==> config.mk <==
export PLATFORM = asap7
export DESIGN_NAME = dense_layer_ctrl
export DESIGN_NICKNAME = d
export VERILOG_FILES = /design/src/rtl/dense_layer_ctrl.sv
export SDC_FILE = /design/constraint.sdc
export NUM_CORES = 2
export LEC_CHECK = 0
export ABC_AREA = 1
export ABC_CLOCK_PERIOD_IN_PS = 540
export CORE_UTILIZATION = 45
export CORNER = TC
export DETAILED_ROUTE_END_ITERATION = 16
export DONT_BUFFER_PORTS = 1
export GPL_TIMING_DRIVEN = 0
export PLACE_DENSITY = 0.66
export SLEW_MARGIN = 40
export SYNTH_ARGS = -nofsm -noshare
export SYNTH_HDL_FRONTEND = slang
export SYNTH_SLANG_ARGS = --single-unit
==> constraint.sdc <==
# times in ps, capacitances in fF
create_clock -name clk -period 540 [get_ports clk]
set_clock_uncertainty 15 [all_clocks]
set_input_delay 81 -clock clk [delete_from_list [all_inputs] [get_ports clk]]
set_output_delay 81 -clock clk [all_outputs]
set_load 5 [all_outputs]
==> src/rtl/dense_layer_ctrl.sv <==
// rtl/dense_layer_ctrl.sv - dense layer controller: index stream, weight-row accumulate, bias, shift, ReLU, output vector
// Optional feature macro: DENSE_LAYER_SATURATE_EN (clamp positive results to the OUT_WIDTH maximum instead of wrapping)
module dense_layer_ctrl #(
  parameter int NODES        = 16,
  parameter int ADDR_WIDTH   = 10,
  parameter int WEIGHT_WIDTH = 8,
  parameter int ACC_WIDTH    = 20,
  parameter int SHIFT        = 4,
  parameter int OUT_WIDTH    = 8
) (
  input  logic                          clk,
  input  logic                          reset,
  input  logic                          idx_valid,
  input  logic [ADDR_WIDTH-1:0]         idx_addr,
  input  logic                          idx_last,
  input  logic                          idx_null,
  output logic                          idx_ready,
  output logic [ADDR_WIDTH-1:0]         wt_addr,
  input  logic [NODES*WEIGHT_WIDTH-1:0] wt_data,
  input  logic                          bias_we,
  input  logic [NODES*WEIGHT_WIDTH-1:0] bias_wdata,
  output logic                          out_valid,
  input  logic                          out_ready,
  output logic [NODES*OUT_WIDTH-1:0]    out_data,
  output logic                          busy
);

  typedef enum logic [2:0] {
    IDLE  = 3'd0,
    ACCUM = 3'd1,
    DRAIN = 3'd2,
    RELU  = 3'd3,
    HOLD  = 3'd4
  } state_t;

  state_t                        state_q, state_d;
  logic                          pend_q, pend_d;
  logic [NODES*ACC_WIDTH-1:0]    acc_q, acc_d;
  logic [NODES*WEIGHT_WIDTH-1:0] bias_q, bias_d;
  logic                          out_valid_q, out_valid_d;
  logic [NODES*OUT_WIDTH-1:0]    out_data_q, out_data_d;

  logic                          accept;
  logic [NODES*ACC_WIDTH-1:0]    acc_add;
  logic [NODES*OUT_WIDTH-1:0]    relu_vec;

  // Entries are only taken while collecting a frame; the weight memory sees the index directly.
  assign idx_ready = (state_q == IDLE) || (state_q == ACCUM);
  assign accept    = idx_valid && idx_ready;
  assign wt_addr   = idx_addr;
  assign out_valid = out_valid_q;
  assign out_data  = out_data_q;
  assign busy      = (state_q != IDLE);

  // Per-lane datapath: weight accumulate and the bias + shift + ReLU result.
  always_comb begin
    logic signed [ACC_WIDTH-1:0] w_ext;
    logic signed [ACC_WIDTH-1:0] b_ext;
    logic signed [ACC_WIDTH-1:0] acc_lane;
    logic signed [ACC_WIDTH-1:0] pre;
    logic signed [ACC_WIDTH-1:0] shifted;
    acc_add  = '0;
    relu_vec = '0;
    w_ext    = '0;
    b_ext    = '0;
    acc_lane = '0;
    pre      = '0;
    shifted  = '0;
    for (int n = 0; n < NODES; n++) begin
      w_ext = {{(ACC_WIDTH-WEIGHT_WIDTH){wt_data[n*WEIGHT_WIDTH+WEIGHT_WIDTH-1]}},
               wt_data[n*WEIGHT_WIDTH +: WEIGHT_WIDTH]};
      b_ext = {{(ACC_WIDTH-WEIGHT_WIDTH){bias_q[n*WEIGHT_WIDTH+WEIGHT_WIDTH-1]}},
               bias_q[n*WEIGHT_WIDTH +: WEIGHT_WIDTH]};
      acc_lane = acc_q[n*ACC_WIDTH +: ACC_WIDTH];
      // Both adds wrap modulo 2^ACC_WIDTH by construction of the width.
      acc_add[n*ACC_WIDTH +: ACC_WIDTH] = acc_lane + w_ext;
      pre     = acc_lane + b_ext;
      shifted = pre >>> SHIFT;
`ifdef DENSE_LAYER_SATURATE_EN
      if (shifted[ACC_WIDTH-1]) begin
        relu_vec[n*OUT_WIDTH +: OUT_WIDTH] = '0;
      end else if ((shifted >> OUT_WIDTH) != '0) begin
        relu_vec[n*OUT_WIDTH +: OUT_WIDTH] = '1;
      end else begin
        relu_vec[n*OUT_WIDTH +: OUT_WIDTH] = OUT_WIDTH'(shifted);
      end
`else
      if (shifted[ACC_WIDTH-1]) begin
        relu_vec[n*OUT_WIDTH +: OUT_WIDTH] = '0;
      end else begin
        relu_vec[n*OUT_WIDTH +: OUT_WIDTH] = OUT_WIDTH'(shifted);
      end
`endif
    end
  end

  // Next-state logic: frame sequencing, pending-row accumulate, bias load and output register.
  always_comb begin
    state_d     = state_q;
    pend_d      = accept && !idx_null;
    acc_d       = acc_q;
    bias_d      = bias_q;
    out_valid_d = out_valid_q;
    out_data_d  = out_data_q;

    // Row data arrives one cycle after its accept, whatever idx_valid is doing now.
    if (pend_q) begin
      acc_d = acc_add;
    end

    // Biases may only change while no frame result is being computed.
    if (bias_we && ((state_q == IDLE) || (state_q == HOLD))) begin
      bias_d = bias_wdata;
    end

    case (state_q)
      IDLE: begin
        acc_d = '0;
        if (accept) begin
          state_d = idx_last ? DRAIN : ACCUM;
        end
      end
      ACCUM: begin
        if (accept && idx_last) begin
          state_d = DRAIN;
        end
      end
      DRAIN: begin
        state_d = RELU;
      end
      RELU: begin
        out_data_d  = relu_vec;
        out_valid_d = 1'b1;
        acc_d       = '0;
        state_d     = HOLD;
      end
      HOLD: begin
        if (out_ready) begin
          out_valid_d = 1'b0;
          state_d     = IDLE;
        end
      end
      default: begin
        state_d = IDLE;
      end
    endcase
  end

  // State and datapath registers; reset discards any frame in flight.
  always_ff @(posedge clk) begin
    if (reset) begin
      state_q     <= IDLE;
      pend_q      <= 1'b0;
      acc_q       <= '0;
      bias_q      <= '0;
      out_valid_q <= 1'b0;
      out_data_q  <= '0;
    end else begin
      state_q     <= state_d;
      pend_q      <= pend_d;
      acc_q       <= acc_d;
      bias_q      <= bias_d;
      out_valid_q <= out_valid_d;
      out_data_q  <= out_data_d;
    end
  end

endmodule

==> summary.md <==
| Metric | Value |
|---|---|
| Clk sinks | 581 |
| Kind of critical path | flop to primary output |
| Std cell rows | around 150 |
| DRT Wirelength | between 15 and 20 mm |
| Synth warn | 1 |
| Max cap viols | 0 |
| WHS | 4.02 ps |
| Sequential cell area | between 150 and 200 µm² |
| Via/cell ratio | 7.55 |
| Vias | about 54000 |
| CTS Buf Count | 38 |
| Lkg Pwr | 735 nW |
| GR peak layer | M2 |
| Grt M3 use | 0.252 |
| Clock tree buffer depth | 3 |
| Vias in the first global route | just under 50000 |
| Routed Antenna Nets | 0 |
| Yosys reg bits | 581 |
| DRC | 0 |
| Critical Path End Type | primary output |
| Grt total ovfl | 0 |
| Multi-input logic area | 495 µm² |
| CTS tree | done |
| Max Freq | roughly 2.3 GHz |
| Critical path required time | roughly 440 ps |
| Initial core utilization | 0.453 |
| Area Growth Syn to Fin | 5.86% |
| First-pass GRT wire length | 28.3 mm |
| Largest net degree at the start of global routing | 24 |
| # resized after CTS | 0 |
| IO buf count | 0 |
| Gpl congestion | 0.605 |
| Status | finished clean |
| CP Max Fanout | 10 |
| # diodes | 0 |
| Final TNS setup | 0 ps |
| HPWL after DPL | 15.4 mm |
| Arr. time, crit path | between 300 and 400 ps |
| Top_reg_cell synth | DFFHQNx1 |
| Root Buffer | BUFx8 |
| Wirelength per Cell | roughly 2.7 µm |
| Clk Latency, worst-skew pair | around 110 ps |
| Die height | 42.5 µm |
| Worst-Margin Slew | ~130 ps |
| Slew HR | 0.602 |
| Worst hold path type | input port to flop |
| Period utilization | 0.818 |
| Syn avg cell area | 0.113 µm² |
| Cell Area, Synth | ~740 µm² |
| Core Area | between 1500 and 2000 µm² |
| I/O pin count | a little over 400 |
| Layout cell share with drive strength beyond 1 | 0.316 |
| Die W | approximately 42 µm |
| First DRT Iteration DRCs | 905 |
| Fill count | ~8600 |
| Final Max Slew Viols | 0 |
| RSZ-0062 raised after global routing | no |
| Seq/Total Area, Yosys | 0.230 |
| Final min period | 442 ps |
| Post-synth ARST share | 0 |
| # Post-CTS Setup Buffers | 0 |
| Mapped Cells | 6554 |
| H-tree levels | 2 |
| CP startpoint kind | flop |
| Die footprint | around 1800 µm² |
| PwrDens | 4720 nW/µm² |
| Clk slew on worst S/H paths | ~19 ps |
| DRT Pass-1 Iters | 4 |
| Syn_nets | between 6000 and 7000 |
| Nets | roughly 7100 |
| Gr usage total | 0.125 |
| Maximum vdd drop | around 2400 µV |
| Yosys cell types | ~50 |
| Cts hold-fix bufs | between 200 and 250 |
| Routing usage on M2 | 0.298 |
| Final setup viols | 0 |
| Final Hold Fails | 0 |
| M4 usage | 0.0365 |
==> layout make-up <==
| cell class | instances | area share |
|---|---|---|
| multi-input cells | 4556 | 0.634 |
| flip-flops and latches | 581 | 0.217 |
| clock buffers | 55 | 0.0194 |
| inverters | 1159 | 0.0654 |
| well taps | 373 | 0.0139 |
| clock inverters | 13 | 0.00235 |
| plain buffers | 258 | 0.0280 |
| repair buffers | 211 | 0.0197 |
==> critical path, stage by stage, from the launching register on <==
cell and delay [ps]:
DFFHQNx1 72, AND2x2 39, NAND2x1 48, BUFx2 71
==> power breakdown <==
part	leakage, nW	internal, mW	switching (mW)
clock	25.1	0.602	0.517
sequential	128	1.37	0.0633
combinational	582	0.496	0.640
total	735	2.47	1.22
==> worst paths after layout <==
check        cells after the start         end          start  slack (ps)
max reg2reg                      8   acc_q[51]     state_q[0]         106
min reg2reg                      2  acc_q[100]     acc_q[100]          60
min                              3   bias_q[9]  bias_wdata[9]           4
max                              3        busy     state_q[0]          98
==> registers in the layout (all words and copies together) (netlist names) <==
signal     count
pend_q         1
acc_q        320
out_valid      1
out_data     128
state_q        3
bias_q       128
==> synthesized netlist by cell type, types with 98 or more instances <==
master,count,share of area
AND2x2,378,0.045
AND3x1,98,0.012
AO21x1,621,0.074
AOI21x1,461,0.073
BUFx2,192,0.019
DFFHQNx1,581,0.23
INVx1,1134,0.067
NAND2x1,557,0.066
NOR2x1,507,0.060
OA211x2,99,0.016
OA21x2,357,0.049
OAI21x1,415,0.066
XNOR2x2,314,0.068
XOR2x2,345,0.075
==> metal layers <==
layer / wire (µm) / vias up
M4: 2030 / 388
M5: 602 / 8
M1: - / 21300
M2: 7650 / 29900
M7: 1 / -
M3: 9090 / 2767
M6: 2 / 2
==> cell families (layout without fill, tap and decap cells) <==
kind of cell             after synthesis  after routing  share of synthesized area
AO/OA/AOI/OAI                       2019           2019                      0.291
AND/OR/NAND/NOR                     1822           1822                      0.224
buffers and inverters               1417           1696                     0.0989
XOR/XNOR                             671            671                      0.146
flip-flops                           581            581                      0.230
adder cells (fa/ha/maj)               44             44                     0.0102
==> per-stage QoR <==
stage	instance area [µm²]	setup WS (ps)	instances	total power, mW	utilization
floorplan	738	148	6554	2.42	-
global placement	749	111	6927	2.56	0.460
detailed placement	749	107	6927	2.57	0.460
CTS	781	93.1	7206	3.70	0.480
global route	781	83.6	7206	3.78	0.480
finish	781	98.5	7206	3.69	0.480
==> cell usage in the layout (no fill, tap or decap), types with 83 or more instances in the layout <==
cell	instances
NAND2x1	557
OA21x2	357
DFFHQNx1	581
OA211x2	99
XOR2x2	345
OAI21x1	415
XNOR2x2	314
AOI21x1	461
INVx1	1134
OR3x1	83
BUFx2	404
NOR2x1	507
AO21x1	621
AND2x2	378
AND3x1	98
Power figures use the tool's default switching activity.
